File: src/rtl/tl_ul_mem_responder_if.sv
// TileLink-UL A/D channel bundle between one requester and the memory responder.
// The master drives A and d_ready; the slave drives a_ready and the D response.
interface tl_ul_mem_responder_if;
    logic        a_valid;
    logic        a_ready;
    logic [2:0]  a_opcode;
    logic [2:0]  a_param;
    logic [3:0]  a_size;
    logic [4:0]  a_source;
    logic [31:0] a_address;
    logic [3:0]  a_mask;
    logic [31:0] a_data;
    logic        a_corrupt;
    logic        d_valid;
    logic        d_ready;
    logic [2:0]  d_opcode;
    logic [1:0]  d_param;
    logic [3:0]  d_size;
    logic [4:0]  d_source;
    logic        d_sink;
    logic        d_denied;
    logic [31:0] d_data;
    logic        d_corrupt;

    modport master (
        output a_valid, a_opcode, a_param, a_size, a_source, a_address, a_mask, a_data, a_corrupt, d_ready,
        input  a_ready, d_valid, d_opcode, d_param, d_size, d_source, d_sink, d_denied, d_data, d_corrupt
    );

    modport slave (
        input  a_valid, a_opcode, a_param, a_size, a_source, a_address, a_mask, a_data, a_corrupt, d_ready,
        output a_ready, d_valid, d_opcode, d_param, d_size, d_source, d_sink, d_denied, d_data, d_corrupt
    );
endinterface

File: src/rtl/tl_ul_mem_responder.sv
// Single-register TileLink-UL memory responder: writes commit on the accept edge,
// the response is registered and presented one cycle after acceptance.
module tl_ul_mem_responder #(
    parameter logic [31:0] BASE_ADDR = 32'h0000_0000,
    parameter int          DEPTH     = 16
) (
    input logic                    clock,
    input logic                    reset_n,
    tl_ul_mem_responder_if.slave   tl
);
    localparam int          IDX_W = $clog2(DEPTH);
    localparam logic [32:0] SPAN  = 33'(4 * DEPTH);

    logic [31:0] mem_r [DEPTH];

    logic        full_r;
    logic [2:0]  d_opcode_r;
    logic [3:0]  d_size_r;
    logic [4:0]  d_source_r;
    logic        d_denied_r;
    logic        d_corrupt_r;
    logic [31:0] d_data_r;

    logic             accept_s;
    logic [31:0]      offset_s;
    logic             hit_s;
    logic             misalign_s;
    logic             err_s;
    logic [IDX_W-1:0] idx_s;
    logic             we_s;
    logic [2:0]       nxt_opcode_s;
    logic             nxt_denied_s;
    logic             nxt_corrupt_s;
    logic [31:0]      nxt_data_s;
    logic             unused_s;

    assign tl.a_ready = !full_r || tl.d_ready;
    assign accept_s   = tl.a_valid && tl.a_ready;
    // Subtracting the base lets addresses below BASE_ADDR wrap high and miss.
    assign offset_s   = tl.a_address - BASE_ADDR;
    assign hit_s      = ({1'b0, offset_s} < SPAN);
    assign idx_s      = tl.a_address[IDX_W+1:2];
    assign err_s      = !hit_s || misalign_s;
    assign unused_s   = ^tl.a_param;

    // Alignment check; sizes above one word fall to default and are always errors.
    always_comb begin
        misalign_s = 1'b1;
        case (tl.a_size)
            4'd0:    misalign_s = 1'b0;
            4'd1:    misalign_s = tl.a_address[0];
            4'd2:    misalign_s = (tl.a_address[1:0] != 2'b00);
            default: misalign_s = 1'b1;
        endcase
    end

    // Decode the A request into the next D response and the write enable.
    always_comb begin
        nxt_opcode_s  = 3'd0;
        nxt_denied_s  = 1'b0;
        nxt_corrupt_s = 1'b0;
        nxt_data_s    = 32'd0;
        we_s          = 1'b0;
        case (tl.a_opcode)
            3'd4: begin
                nxt_opcode_s = 3'd1;
                if (err_s) begin
                    nxt_denied_s  = 1'b1;
                    nxt_corrupt_s = 1'b1;
                end else begin
                    nxt_data_s = mem_r[idx_s];
                end
            end
            3'd0, 3'd1: begin
                nxt_opcode_s = 3'd0;
                nxt_denied_s = err_s;
                we_s         = !err_s && !tl.a_corrupt;
            end
            3'd2, 3'd3: begin
                nxt_opcode_s  = 3'd1;
                nxt_denied_s  = 1'b1;
                nxt_corrupt_s = 1'b1;
            end
            3'd5: begin
                nxt_opcode_s = 3'd2;
            end
            default: begin
                nxt_opcode_s = 3'd0;
                nxt_denied_s = 1'b1;
            end
        endcase
    end

    // Response register: load on accept, clear full on drain, hold under backpressure.
    always_ff @(posedge clock or negedge reset_n) begin
        if (!reset_n) begin
            full_r      <= 1'b0;
            d_opcode_r  <= 3'd0;
            d_size_r    <= 4'd0;
            d_source_r  <= 5'd0;
            d_denied_r  <= 1'b0;
            d_corrupt_r <= 1'b0;
            d_data_r    <= 32'd0;
        end else if (accept_s) begin
            full_r      <= 1'b1;
            d_opcode_r  <= nxt_opcode_s;
            d_size_r    <= tl.a_size;
            d_source_r  <= tl.a_source;
            d_denied_r  <= nxt_denied_s;
            d_corrupt_r <= nxt_corrupt_s;
            d_data_r    <= nxt_data_s;
        end else if (tl.d_ready) begin
            full_r <= 1'b0;
        end
    end

    // Byte-lane memory write on the accept edge; contents survive reset.
    always_ff @(posedge clock) begin
        if (accept_s && we_s && reset_n) begin
            for (int b = 0; b < 4; b++) begin
                if (tl.a_mask[b]) begin
                    mem_r[idx_s][8*b +: 8] <= tl.a_data[8*b +: 8];
                end
            end
        end
    end

    assign tl.d_valid   = full_r;
    assign tl.d_opcode  = d_opcode_r;
    assign tl.d_param   = 2'd0;
    assign tl.d_size    = d_size_r;
    assign tl.d_source  = d_source_r;
    assign tl.d_sink    = 1'b0;
    assign tl.d_denied  = d_denied_r;
    assign tl.d_corrupt = d_corrupt_r;
    assign tl.d_data    = d_data_r;
endmodule

File: src/flat_wrapper.sv
// flat-port wrapper written by rule: the top's interface ports become plain ports
module tl_ul_mem_responder_flat 
#(
    parameter logic [31:0] BASE_ADDR = 32'h0000_0000,
    parameter int          DEPTH     = 16
)
  (clock, reset_n, tl_a_valid, tl_a_opcode, tl_a_param, tl_a_size, tl_a_source, tl_a_address, tl_a_mask, tl_a_data, tl_a_corrupt, tl_d_ready, tl_a_ready, tl_d_valid, tl_d_opcode, tl_d_param, tl_d_size, tl_d_source, tl_d_sink, tl_d_denied, tl_d_data, tl_d_corrupt);
  tl_ul_mem_responder_if tl_i ();
  input logic clock;
  input logic reset_n;
  input wire logic [$bits(tl_i.a_valid)-1:0] tl_a_valid;
  input wire logic [$bits(tl_i.a_opcode)-1:0] tl_a_opcode;
  input wire logic [$bits(tl_i.a_param)-1:0] tl_a_param;
  input wire logic [$bits(tl_i.a_size)-1:0] tl_a_size;
  input wire logic [$bits(tl_i.a_source)-1:0] tl_a_source;
  input wire logic [$bits(tl_i.a_address)-1:0] tl_a_address;
  input wire logic [$bits(tl_i.a_mask)-1:0] tl_a_mask;
  input wire logic [$bits(tl_i.a_data)-1:0] tl_a_data;
  input wire logic [$bits(tl_i.a_corrupt)-1:0] tl_a_corrupt;
  input wire logic [$bits(tl_i.d_ready)-1:0] tl_d_ready;
  output wire logic [$bits(tl_i.a_ready)-1:0] tl_a_ready;
  output wire logic [$bits(tl_i.d_valid)-1:0] tl_d_valid;
  output wire logic [$bits(tl_i.d_opcode)-1:0] tl_d_opcode;
  output wire logic [$bits(tl_i.d_param)-1:0] tl_d_param;
  output wire logic [$bits(tl_i.d_size)-1:0] tl_d_size;
  output wire logic [$bits(tl_i.d_source)-1:0] tl_d_source;
  output wire logic [$bits(tl_i.d_sink)-1:0] tl_d_sink;
  output wire logic [$bits(tl_i.d_denied)-1:0] tl_d_denied;
  output wire logic [$bits(tl_i.d_data)-1:0] tl_d_data;
  output wire logic [$bits(tl_i.d_corrupt)-1:0] tl_d_corrupt;
  assign tl_i.a_valid = tl_a_valid;
  assign tl_i.a_opcode = tl_a_opcode;
  assign tl_i.a_param = tl_a_param;
  assign tl_i.a_size = tl_a_size;
  assign tl_i.a_source = tl_a_source;
  assign tl_i.a_address = tl_a_address;
  assign tl_i.a_mask = tl_a_mask;
  assign tl_i.a_data = tl_a_data;
  assign tl_i.a_corrupt = tl_a_corrupt;
  assign tl_i.d_ready = tl_d_ready;
  assign tl_a_ready = tl_i.a_ready;
  assign tl_d_valid = tl_i.d_valid;
  assign tl_d_opcode = tl_i.d_opcode;
  assign tl_d_param = tl_i.d_param;
  assign tl_d_size = tl_i.d_size;
  assign tl_d_source = tl_i.d_source;
  assign tl_d_sink = tl_i.d_sink;
  assign tl_d_denied = tl_i.d_denied;
  assign tl_d_data = tl_i.d_data;
  assign tl_d_corrupt = tl_i.d_corrupt;
  tl_ul_mem_responder #(.BASE_ADDR(BASE_ADDR), .DEPTH(DEPTH)) u_core (.clock(clock), .reset_n(reset_n), .tl(tl_i));
endmodule
File: config.mk
export PLATFORM = ihp-sg13g2
export DESIGN_NAME = tl_ul_mem_responder_flat
export DESIGN_NICKNAME = d
export VERILOG_FILES = /design/src/rtl/tl_ul_mem_responder_if.sv /design/src/rtl/tl_ul_mem_responder.sv /design/src/flat_wrapper.sv
export SDC_FILE = /design/constraint.sdc
export NUM_CORES = 1
export LEC_CHECK = 0
export ABC_AREA = 1
export BUFFER_PORTS_ARGS = -buffer_cell sg13g2_buf_4
export CORE_MARGIN = 17
export CORE_UTILIZATION = 55
export DETAILED_ROUTE_END_ITERATION = 16
export PLACE_DENSITY_LB_ADDON = 0.12
export RECOVER_POWER = 25
export SYNTH_ARGS = -nofsm -noshare
export SYNTH_HDL_FRONTEND = slang
export SYNTH_SLANG_ARGS = --single-unit
File: constraint.sdc
create_clock -name clock -period 1.25 [get_ports clock]
set_input_delay 0.25 -clock clock [delete_from_list [all_inputs] [get_ports clock]]
set_output_delay 0.25 -clock clock [all_outputs]
set_load 0.005 [all_outputs]
Word-level counts from Yosys, hierarchy flattened
Memory sizes are Yosys's and may differ from the RTL's.
Index checks and enable logic that the tools add are counted.
Widths: inputs -> output; s select.

storage, ports and cells
  flip-flop bits (word level) = 47
  RAM bits = 512
  bits of input ports = 88
  word-level logic and storage cells = 55
  memories = 1

operators by class
  order comparisons = 1
  equal/unequal tests = 7
  mux-type cells = 22
  reduce and logical (&&, ||, !) cells = 17

memories
  name          depth  width  rd ports  clocked after Yosys merged registers in  write ports  line                       source
  u_core.mem_r  16     32     1         0                                        1            tl_ul_mem_responder.sv:14  logic [31:0] mem_r [DEPTH];

operators by type and width
  kind                 count
  $mux 32              2
  $lt 32x7->1 const B  1
  $mux 1               16
  $eq 3x2->1 const B   2
  $eq 3x3->1 const B   2
  $pmux 1 s3           2
  $eq 4x1->1 const B   1
  $eq 4x2->1 const B   1
  $logic_and 1x1->1    4
  $logic_not 1->1      4
  $logic_not 4->1      1
  $pmux 2 s2           1
  $reduce_bool 2->1    2
  $reduce_or 2->1      2
  $eq 3x1->1 const B   1
  $logic_not 3->1      1
  $reduce_or 3->1      1
  $logic_or 1x1->1     2
  $pmux 1 s2           1

Depth between registers and ports, before layout
Gate-level depths: netlist (run 1).

  depth after elaboration = 10
  depth in mapped cells = 12
  depth with buffers taken out = 9

Worst setup path after synthesis (run 1)
No wires, ideal clock.

  kind = input to register
  start point = input port tl_a_address[8]
  end point = memory u_core.mem_r[7][10]
  setup time = 0.118 ns
  data arrival time = 1.212 ns
  required time = 1.132 ns
  slack = -0.080 ns
  cell stages on the path = 12
  buffers on the path = 3
  path through = nor2_2 nand2_2 nor2_2 nand2_2 nor2b_2 nand3_1 buf_4 nor3_2 buf_16 buf_16 nand3_1 nand2_2

between the ends
  cells in the longest elaborated chain, start to end = 10

RTL lines
  what                            line                        source
  from (decl)                     flat_wrapper.sv:16          input wire logic [$bits(tl_i.a_address)-1:0] tl_a_address;
  $lt 32x7->1                     tl_ul_mem_responder.sv:41   assign hit_s = ({1'b0, offset_s} < SPAN);
  $logic_not 1->1                 tl_ul_mem_responder.sv:43   assign err_s = !hit_s || misalign_s;
  $logic_or 1x1->1                tl_ul_mem_responder.sv:43
  $logic_not 1->1                 tl_ul_mem_responder.sv:77   we_s = !err_s && !tl.a_corrupt;
  $logic_and 1x1->1               tl_ul_mem_responder.sv:77
  $mux 1                          tl_ul_mem_responder.sv:64   case (tl.a_opcode)
  $logic_and 1x1->1 (2 in a row)  tl_ul_mem_responder.sv:119  if (accept_s && we_s && reset_n) begin
  $mux 1                          tl_ul_mem_responder.sv:119
  $mux 1 (not written as such)    tl_ul_mem_responder.sv:122  mem_r[idx_s][8*b +: 8] <= tl.a_data[8*b +: 8];
  to (decl)                       tl_ul_mem_responder.sv:14

Every way passes these cells.

Final worst setup path (run 1)
  start point = register u_core.full_r, in the netlist u_core.tl.d_valid
  end point = memory u_core.mem_r[0][29]

between the ends
  cells in the longest elaborated chain, start to end = 7

RTL lines
  what                            line                        source
  from (decl)                     tl_ul_mem_responder.sv:16   logic full_r;
  from (signal assigned)          tl_ul_mem_responder.sv:97   full_r <= 1'b0;
  from (signal assigned)          tl_ul_mem_responder.sv:105  full_r <= 1'b1;
  from (signal assigned)          tl_ul_mem_responder.sv:113  full_r <= 1'b0;
  $logic_not 1->1                 tl_ul_mem_responder.sv:37   assign tl.a_ready = !full_r || tl.d_ready;
  $logic_or 1x1->1                tl_ul_mem_responder.sv:37
  $logic_and 1x1->1               tl_ul_mem_responder.sv:38   assign accept_s = tl.a_valid && tl.a_ready;
  $logic_and 1x1->1 (2 in a row)  tl_ul_mem_responder.sv:119
  $mux 1                          tl_ul_mem_responder.sv:119
  $mux 1 (not written as such)    tl_ul_mem_responder.sv:122

Every way passes these cells.

==> reports/metrics.yaml, run 1 <==
clock_tree:
  path_clk_slew_ns: 0.02
  cts_root_buf: "buf_16"
  clock_latency_ns: 0.35
  h-tree-depth: 4
  postCtsHoldBufs: 0
  cts_tree: "built"
  cts_buffer_depth: 3
  cts_made_buffers: 87
  numClockSinks: 558
synth:
  synth_cell_type_count: 26
  ys_seq_elements: 558
  seq_area_frac_synth_pct: 50.4
  netlist_instances: 3211
  synth_compound_area_share_pct: 7.96
  synth_xor_area_share_pct: 0
  synth_comb_area_leader: "simple AND/OR/NAND/NOR gates"
  syn_avg_cell_area_um2: 16.9
  synth_simple_gate_area_share_pct: 29.4
  synth_area_um2: 54200
  muxShareOfSynthArea_pct: 0.234
  yosysWarnings: 1
finish:
  ff_latch_area_um2: 27300
  syn_to_final_growth_pct: 24.4
  fin_area_um2: 67400
  antenna_cells: 0
  multiInputGateArea_um2: 20800
  drive_above_1_share_pct: 28.0
  final_cells: 4189
  fillers: 4480
  fin_nets: 4268
placement:
  place.gp.congestion: 0.483
  pre_cts_slack_ns: -0.475
  io_buffers: 131
  place_inst: 4072
  post-dp-hpwl_um: 91700
  place_area_um2: 60900
sta:
  period_share_pct: 102
  worstMarginPinSlew_ns: 0.296
  finalHoldViolations: 0
  fmax_mhz: 781
  rsz0062_at_grt: "true"
  min_period_ns: 1.28
  fin_ws_ns: -0.0306
  fanout_violations: 1
  setup_violations: 20
  drv_slew: 0
  slew_headroom_pct: 88.2
  fin_skew_ns: 0.00960
floorplan:
  initial_core_util_pct: 55.8
  design.core.area_um2: 97200
  tap_cells: 0
  rows: 82
  die_x_um: 348
  die_y_um: 348
  num_io_pins: 139
  die_area_um2: 121000
power:
  finalPower_w: 0.0428
  vdd.ir_drop.worst_mv: 36.5
  leakage_nw: 2380
  power_density_nw_per_um2: 634
global_routing:
  grtUsageTotal_pct: 12.9
  global_route.overflow_total: 0
  antenna_found_initial: 0
  grt_pass1_wl_um: 185000
  grt_pass1_vias: 25900
  grt_max_degree: 17
worst_setup_path:
  required_ns: 1.47
  cp-end-kind: "flip-flop"
  worstPathMaxFanout: 8
  worstRegToRegCells: 11
  cp-startpoint: "u_core.tl.d_valid$_DFFE_PN0P_"
  crit_arrival_ns: 1.50
  reg2reg_setup_slack_ns: -0.03
  critPathKind: "reg -> reg"
  r2r_start: "u_core.tl.d_valid$_DFFE_PN0P_"
  start_kind: "flip-flop"
min_path:
  min_from: "tl_a_data[21]"
  holdPathStages: 3
  hp-class: "in -> reg"
outcome:
  violations: "fanout limit, setup timing"
  status: "complete, but fails checks"
detailed_routing:
  wl_per_cell_um: 29.3
  vias_per_cell: 6.08
  first_pass_iters: 5
  wl_metal4_um: 7100
  drc: 0
  drt_iter0_drc: 1668
  ant_nets: 0
  num_vias: 25500
  routed_wl_um: 123000
  wirelength_metal2_um: 61900
  metal3_length_um: 53500
job:
  maxCapViolations: 0
==> state kept, by name, summed over array words and instances, names as in the netlist <==
signal / cells
u_core.tl.d_data: 32
u_core.tl.d_denied: 1
u_core.tl.d_size: 4
u_core.tl.d_source: 5
u_core.tl.d_corrupt: 1
u_core.tl.d_valid: 1
u_core.mem_r: 512
u_core.tl.d_opcode: 2
==> worst max-delay path: stages, from the launching register on <==
cell	delay, ns
dfrbpq_2	0.18
nand2b_2	0.04
nand2_2	0.06
nor2b_2	0.07
buf_8	0.10
buf_1	0.10
buf_8	0.09
buf_8	0.08
nand4_1	0.18
buf_4	0.17
nand2_2	0.04
nand2_1	0.05
==> kinds of logic (layout without fill, tap and decap cells) <==
| logic type | count (synthesis) | after routing |
|---|---|---|
| simple gates | 1803 | 1803 |
| flops | 558 | 558 |
| compound gates | 425 | 425 |
| buf+inv | 416 | 880 |
| mux | 7 | 7 |
| other cells | 2 | 516 |
==> path summary, 6_finish.rpt <==
path | to
setup reg to reg | u_core.mem_r[0][29]$_DFFE_PP_
hold reg to reg | u_core.mem_r[2][0]$_DFFE_PP_
min in group asynchronous | u_core.tl.d_opcode[1]$_DFFE_PN0P_
setup / recovery | u_core.mem_r[0][29]$_DFFE_PP_
max in group asynchronous | u_core.tl.d_data[15]$_DFFE_PN0P_
hold / removal | u_core.mem_r[15][21]$_DFFE_PP_
==> cells in the final DEF (no fill, tap or decap), drive strengths merged <==
cell / n
nand2b: 1
a22oi: 256
mux2: 7
inv: 55
tielo: 4
nand2: 1111
o21ai: 38
nor3: 9
dfrbpq: 558
nor2: 99
nand4: 64
a21o: 1
nor2b: 3
tiehi: 512
nand3: 516
a21oi: 130
dlygate4sd2: 15
buf: 810
==> Yosys cell counts <==
library cell | number | area share (%)
buf_8 | 18 | 0.78
nand2_1 | 690 | 9.2
buf_4 | 128 | 3.4
nand4_1 | 64 | 1.3
buf_1 | 54 | 0.72
tiehi | 1 | 0.013
nor2b_2 | 2 | 0.047
dfrbpq_1 | 558 | 50
a22oi_1 | 256 | 5.1
nor3_1 | 3 | 0.050
inv_2 | 4 | 0.054
nor3_2 | 6 | 0.18
inv_1 | 50 | 0.50
o21ai_1 | 38 | 0.64
nor2_2 | 17 | 0.34
mux2_1 | 7 | 0.23
tielo | 1 | 0.013
a21o_1 | 1 | 0.023
nand3_1 | 516 | 8.6
nand2_2 | 421 | 8.5
a21oi_1 | 130 | 2.2
buf_2 | 106 | 1.8
nand2b_2 | 1 | 0.027
nor2b_1 | 1 | 0.017
buf_16 | 56 | 4.7
nor2_1 | 82 | 1.1
==> metrics by stage <==
step	setup TNS, ns	hold slack [ns]	utilization, %
4_1_cts	-0.596	0.0365	67.7
3_3_place_gp	-157.71	0.275	62.6
3_5_place_dp	-177.80	0.280	62.7
6_report	-0.320	0.0907	69.4
2_1_floorplan	-24.56	0.265	-
5_1_grt	-14.86	0.0182	69.4
==> report_power, final <==
| part | switching, W | internal (W) |
|---|---|---|
| Sequential | 0.0000214 | 0.0243 |
| Clock | 0.00559 | 0.0113 |
| Combinational | 0.00103 | 0.000610 |
==> area by class of cell <==
cell class / instances / share of cell area, %
inverter: 54 / 0.452
timing repair buffer: 728 / 16.0
clock buffer: 97 / 6.52
sequential: 558 / 40.5
tie: 516 / 5.55
multi-input combinational: 2235 / 30.9
clock inverter: 1 / 0.0108
==> what timing repair did <==
action                     4_1_cts  5_1_grt
setup buffers                    7       14
pin swaps                       15       59
setup endpoints to repair      538      454
cloned                           0        0
gates resized for setup         48      249
==> per-layer routing <==
layer | share of wire (%) | GRT usage [%] | vias up
Metal3 | 44 | 20.7 | 1009
Metal2 | 50 | 31.3 | 11800
Metal5 | 0.14 | 0 | -
Metal1 | - | - | 12700
Metal4 | 5.8 | 0.848 | 14
(Power assumes the default switching activity.)
==> inputs of run 2 (changes only) <==
Settings changed: CORE_UTILIZATION 55 to 65, RECOVER_POWER 25 to unset, TNS_END_PERCENT set to 50.
Clock period 1.25 ns to 1.63 ns, I/O delays scaled along.
==> run 2 against run 1 <==
  * The flow finishes with violations (fanout limit)
  * Largest power group unchanged
  * Clock skew down 0.0046 ns
  * Via count down 0.44%
  * Sequential share of layout area up 2.1 points
  * Sequential power down 23%
  * Fmax down 12%
  * Global-route usage up 1.4 points
  * Clock power down 24%
  * Largest cell class unchanged
  * Total power down 24%
  * First-iteration DRC count up 20%
  * Flip-flop and latch count unchanged
  * Critical path depth down 1
==> reports/metrics.yaml, run 2 (synthesized netlist as in run 1, its figures left out) <==
outcome:
  status: "complete, but fails checks"
  violations: "fanout limit"
global_routing:
  grt_pass1_wl_um: 178000  # -3.7%
  grt_max_degree: 17  # unchanged
  grt_pass1_vias: 25000  # -3.4%
  antenna_found_initial: 0  # unchanged
  global_route.overflow_total: 0  # unchanged
  grtUsageTotal_pct: 14.3  # +1.4 points
finish:
  drive_above_1_share_pct: 22.2  # -5.9 points
  antenna_cells: 0  # unchanged
  final_cell_mix: "690 x nand2_1, 558 x dfrbpq_1, 516 x nand3_1, 512 x tiehi, 421 x nand2_2"
  fillers: 3280  # -27%
  largest_reg_flops: 512  # unchanged
  syn_to_final_growth_pct: 18.3
  final_common_cell: "nand2_1"
  fin_nets: 4206  # -1.5%
  fin_area_um2: 64100  # -4.9%
  final_cells: 4127  # -1.5%
  regMostFlops: "u_core.mem_r"
sta:
  fin_ws_ns: 0.182  # +0.213 ns
  fanout_violations: 1  # unchanged
  period_share_pct: 88.8  # -14 points
  fin_setup_tns_ns: 0  # +0.320 ns
  drv_slew: 0  # unchanged
  slew_headroom_pct: 88.0  # -0.25 points
  fin_hold_ws_ns: 0.189  # +0.0979 ns
  fmax_mhz: 691  # -12%
  worstMarginPinSlew_ns: 0.302  # +0.00615 ns
  finalHoldViolations: 0  # unchanged
  fin_skew_ns: 0.00496  # -0.00464 ns
  rsz0062_at_grt: "false"
  setup_violations: 0  # -100%
  min_period_ns: 1.45  # +0.167 ns
min_path:
  min_from: "tl_a_data[3]"
  hp-class: "in -> reg"
  hold_end: "u_core.mem_r[15][3]$_DFFE_PP_"
  holdPathStages: 3  # unchanged
clock_tree:
  cts_root_buf: "buf_16"
  cts_made_buffers: 87  # unchanged
  cts_buffer_depth: 3  # unchanged
  path_clk_slew_ns: 0.03  # about the same
  numClockSinks: 558  # unchanged
  post_cts_resized: 0  # -100%
  postCtsHoldBufs: 0  # unchanged
  cts_tree: "built"
  postCtsSetupBuffers: 0  # -7
  clock_latency_ns: 0.32  # -0.03 ns
  h-tree-depth: 4  # unchanged
detailed_routing:
  routed_wl_um: 116000  # -5.5%
  drt_iter0_drc: 2000  # +20%
  ant_nets: 0  # unchanged
  num_vias: 25300  # -0.44%
  wl_per_cell_um: 28.1  # -4.1%
  vias_per_cell: 6.14  # +1.1%
  first_pass_iters: 8  # +3
  drc: 0  # unchanged
floorplan:
  num_io_pins: 139  # unchanged
  die_x_um: 323  # -7.2%
  tap_cells: 0  # unchanged
  die_y_um: 323  # -7.2%
  initial_core_util_pct: 66.3  # +10 points
  die_area_um2: 104000  # -14%
  design.core.area_um2: 81800  # -16%
  rows: 75  # -8.5%
placement:
  pre_cts_slack_ns: -0.0962  # +0.379 ns
  place_area_um2: 59700  # -1.9%
  post-dp-hpwl_um: 87800  # -4.3%
  io_buffers: 131  # unchanged
  place.gp.congestion: 0.484  # +0.14%
  place_inst: 4029  # -1.1%
worst_setup_path:
  critPathKind: "reg -> reg"
  required_ns: 1.82  # +0.35 ns
  r2r_start: "u_core.tl.d_valid$_DFFE_PN0P_"
  cpMaxStageDelayCell: "buf_4"
  path_buf_inv: 4  # -1
  cp-end-kind: "flip-flop"
  worstRegToRegCells: 10  # -1
  start_kind: "flip-flop"
  worstPathMaxFanout: 6  # -2
  cpPeakStageDelay_ns: 0.21  # +0.03 ns
  worst_path_most_repeated_cell: "nand2_1"
  crit_chain: "nand2b_2 > nand2_1 > buf_2 > inv_1 > nand2_1 > nor3_1 > buf_4 > buf_1 > nand2_1 > o21ai_1"
  crit_arrival_ns: 1.64  # +0.14 ns
  reg2reg_setup_slack_ns: 0.18  # +0.21 ns
  r2r_end: "u_core.tl.d_data[29]$_DFFE_PN0P_"
  path_delay_family: "buffers and inverters"
power:
  power_density_nw_per_um2: 508  # -20%
  vdd.ir_drop.worst_mv: 16.8  # -54%
  leakage_nw: 1570  # -34%
job:
  maxCapViolations: 0  # unchanged
[run 2: metal layers]
metal / part of all wire (%) / global-route usage (%) / vias up / routed length [um]
Metal1: - / - / 12500 / -
Metal4: 7.3 / 0.948 / 29 / 8500
Metal3: 42 / 21.8 / 1227 / 49100
Metal2: 50 / 36.1 / 11500 / 58100
Metal5: 0.17 / 0 / - / 192
[run 2: power by group]
group	internal (W)	total, W	switching [W]
Clock	0.00863	0.0129	0.00422
Sequential	0.0186	0.0186	0.0000172
Combinational	0.000350	0.00110	0.000753
[run 2: how the worst max path moves through the flow]
stage / startpoint / endpoint / depth (start not counted) / slack, ns
2_1_floorplan: tl_a_address[8] / u_core.mem_r[7][10]$_DFFE_PP_ / 12 / 0.22
3_3_place_gp: tl_a_address[27] / u_core.mem_r[4][23]$_DFFE_PP_ / 12 / -0.02
3_5_place_dp: tl_a_address[27] / u_core.mem_r[15][17]$_DFFE_PP_ / 12 / -0.1
4_1_cts: u_core.tl.d_valid$_DFFE_PN0P_ / u_core.tl.d_data[14]$_DFFE_PN0P_ / 10 / 0.14
5_1_grt: u_core.tl.d_valid$_DFFE_PN0P_ / u_core.tl.d_data[14]$_DFFE_PN0P_ / 10 / 0.05
6_report: u_core.tl.d_valid$_DFFE_PN0P_ / u_core.tl.d_data[29]$_DFFE_PN0P_ / 10 / 0.18
[run 2: worst min-delay path: cells and delay by family]
kind	cells	cell delay, ns
buffers and inverters	1	0.06
and+or+nand+nor	2	0.09
[run 2: through the flow]
step           total power (W)  utilization [%]
3_3_place_gp            0.0198             73.0
2_1_floorplan           0.0193                -
6_report                0.0326             78.4
5_1_grt                 0.0332             78.4
4_1_cts                 0.0325             78.4
3_5_place_dp            0.0198             73.0
[run 2: final cells by class]
cell class | instances | area [um2] | area share [%]
Sequential cell | 558 | 27300 | 42.6
Inverter | 54 | 301 | 0.470
Tie cell | 516 | 3740 | 5.84
Multi-Input combinational cell | 2235 | 20400 | 31.8
Clock inverter | 1 | 7.26 | 0.0113
Clock buffer | 97 | 4400 | 6.86
Timing Repair Buffer | 666 | 7960 | 12.4
==> inputs of run 3 (changes only) <==
Settings changed: CORE_UTILIZATION 65 to 55, CTS_CLUSTER_DIAMETER set to 120.
==> run 3 against run 2 <==
  * The run still ends with fanout limit unresolved
  * Total power is 0.19% higher
  * Critical path depth is 2 higher
  * Fmax is 1.1% lower
  * Non-clock buffer count is 15 lower
  * Register-to-register slack better by 0.04 ns
  * Global-route usage is 1.9 points lower
  * Clock power hardly changed
  * Cell count is 0.36% lower
  * Setup slack worse by 0.017 ns
==> reports/metrics.yaml, run 3 (synthesized netlist as in run 1, its figures left out) <==
clock_tree:
  numClockSinks: 558  # unchanged
  cts_buffer_depth: 3  # unchanged
  clock_latency_ns: 0.34  # +0.02 ns
  cts_made_buffers: 87  # unchanged
  cts_root_buf: "buf_16"
  post_cts_resized: 0  # unchanged
  postCtsHoldBufs: 0  # unchanged
  path_clk_slew_ns: 0.02  # about the same
  postCtsSetupBuffers: 0  # unchanged
  h-tree-depth: 4  # unchanged
  cts_tree: "built"
power:
  vdd.ir_drop.worst_mv: 31.7  # +89%
  power_density_nw_per_um2: 508  # about the same
  leakage_nw: 2460  # +57%
finish:
  drive_above_1_share_pct: 22.6  # +0.42 points
  final_cells: 4112  # -0.36%
  syn_to_final_growth_pct: 18.6
  fin_nets: 4191  # -0.36%
  regMostFlops: "u_core.mem_r"
  fillers: 4791  # +46%
  ff_latch_area_um2: 27300  # unchanged
  largest_reg_flops: 512  # unchanged
  fin_area_um2: 64300  # +0.25%
  multiInputGateArea_um2: 20400  # unchanged
  final_cell_mix: "690 x nand2_1, 558 x dfrbpq_1, 516 x nand3_1, 512 x tiehi, 421 x nand2_2"
  final_common_cell: "nand2_1"
  antenna_cells: 0  # unchanged
outcome:
  violations: "fanout limit"
  status: "complete, but fails checks"
global_routing:
  grtUsageTotal_pct: 12.4  # -1.9 points
  global_route.overflow_total: 0  # unchanged
  grt_max_degree: 17  # unchanged
  grt_pass1_wl_um: 179000  # +0.36%
  antenna_found_initial: 0  # unchanged
  grt_pass1_vias: 25100  # +0.49%
placement:
  place_area_um2: 59900  # +0.26%
  pre_cts_slack_ns: -0.118  # -0.0217 ns
  io_buffers: 131  # unchanged
  place.gp.congestion: 0.472  # -2.5%
  post-dp-hpwl_um: 89000  # +1.4%
  place_inst: 4014  # -0.37%
detailed_routing:
  wl_metal4_um: 4770  # -44%
  first_pass_iters: 5  # -3
  vias_per_cell: 5.95  # -3.2%
  wirelength_metal2_um: 59400  # +2.3%
  drt_iter0_drc: 1554  # -22%
  routed_wl_um: 116000  # about the same
  metal3_length_um: 51700  # +5.4%
  wl_per_cell_um: 28.2  # +0.45%
  ant_nets: 0  # unchanged
  drc: 0  # unchanged
  num_vias: 24400  # -3.5%
worst_setup_path:
  worstPathMaxFanout: 8  # +2
  required_ns: 1.84  # +0.02 ns
  critPathKind: "in -> reg"
  crit_arrival_ns: 1.67  # +0.03 ns
  crit_chain: "buf_4 > nor2_2 > nand2_1 > nor3_2 > nand3_1 > buf_4 > nor3_2 > buf_8 > buf_8 > buf_1 > nand3_1 > nand2_1"
  cp-end-kind: "flip-flop"
  start_kind: "input pin"
  worstRegToRegCells: 10  # unchanged
  cpMaxStageDelayCell: "nand3_1"
  cpPeakStageDelay_ns: 0.21  # about the same
sta:
  fin_hold_ws_ns: 0.175  # -0.0135 ns
  fin_skew_ns: 0.00716  # +0.00220 ns
  fin_ws_ns: 0.165  # -0.0167 ns
  rsz0062_at_grt: "false"
  drv_slew: 0  # unchanged
  fmax_mhz: 683  # -1.1%
  worstMarginPinSlew_ns: 0.434  # +0.133 ns
  finalHoldViolations: 0  # unchanged
  setup_violations: 0  # unchanged
  period_share_pct: 89.8  # +1.0 points
  min_period_ns: 1.46  # +0.0167 ns
  slew_headroom_pct: 82.7  # -5.3 points
  fanout_violations: 1  # unchanged
floorplan:
  tap_cells: 0  # unchanged
  design.core.area_um2: 97200  # +19%
  die_y_um: 348  # +7.8%
  rows: 82  # +9.3%
  die_area_um2: 121000  # +16%
  num_io_pins: 139  # unchanged
  initial_core_util_pct: 55.8  # -10 points
  die_x_um: 348  # +7.8%
job:
  maxCapViolations: 0  # unchanged
min_path:
  holdPathStages: 3  # unchanged
  hp-class: "in -> reg"
==> run 3: per-layer routing <==
| metal | vias up | GRT usage [%] | share of wire [%] |
|---|---|---|---|
| Metal1 | 12500 | - | - |
| Metal2 | 11200 | 30.2 | 51 |
| Metal4 | 4 | 0.361 | 4.1 |
| Metal3 | 720 | 20.0 | 45 |
| Metal5 | - | 0 | 0.033 |
==> run 3: worst max-delay path: cells and delay by family <==
family	cells	cell delay (ns)
buffers and inverters	5	0.54
and+or+nand+nor	7	0.81
==> run 3: area by class of cell <==
cell class | count | share of cell area, %
Multi-Input combinational cell | 2235 | 31.7
Tie cell | 516 | 5.83
Clock buffer | 97 | 6.84
Clock inverter | 1 | 0.0113
Timing Repair Buffer | 651 | 12.6
Inverter | 54 | 0.469
Sequential cell | 558 | 42.5
==> run 3: path summary, 6_finish.rpt <==
kind | startpoint | to | slack, ns
min | tl_a_size[1] | u_core.tl.d_size[1]$_DFFE_PN0P_ | 0.18
max in group asynchronous | reset_n | u_core.tl.d_data[16]$_DFFE_PN0P_ | 0.50
max | tl_a_address[27] | u_core.mem_r[0][12]$_DFFE_PP_ | 0.17
max reg2reg | u_core.tl.d_valid$_DFFE_PN0P_ | u_core.tl.d_data[7]$_DFFE_PN0P_ | 0.22
min reg2reg | u_core.mem_r[6][3]$_DFFE_PP_ | u_core.mem_r[6][3]$_DFFE_PP_ | 0.28
min in group asynchronous | reset_n | u_core.tl.d_data[29]$_DFFE_PN0P_ | 0.38
==> run 3: report_power, final <==
group | switching [W] | internal [W] | total (W)
sequential | 0.0000177 | 0.0186 | 0.0186
clock | 0.00427 | 0.00864 | 0.0129
combinational | 0.000756 | 0.000354 | 0.00111
total | 0.00504 | 0.0276 | 0.0326
==> run 3: stage by stage <==
| stage | total power (W) | utilization, % | setup TNS, ns |
|---|---|---|---|
| global route | 0.0333 | 66.2 | 0 |
| CTS | 0.0326 | 66.2 | 0 |
| global placement | 0.0198 | 61.6 | -30.24 |
| floorplan | 0.0193 | - | 0 |
| finish | 0.0326 | 66.2 | 0 |
| detailed placement | 0.0198 | 61.6 | -29.00 |
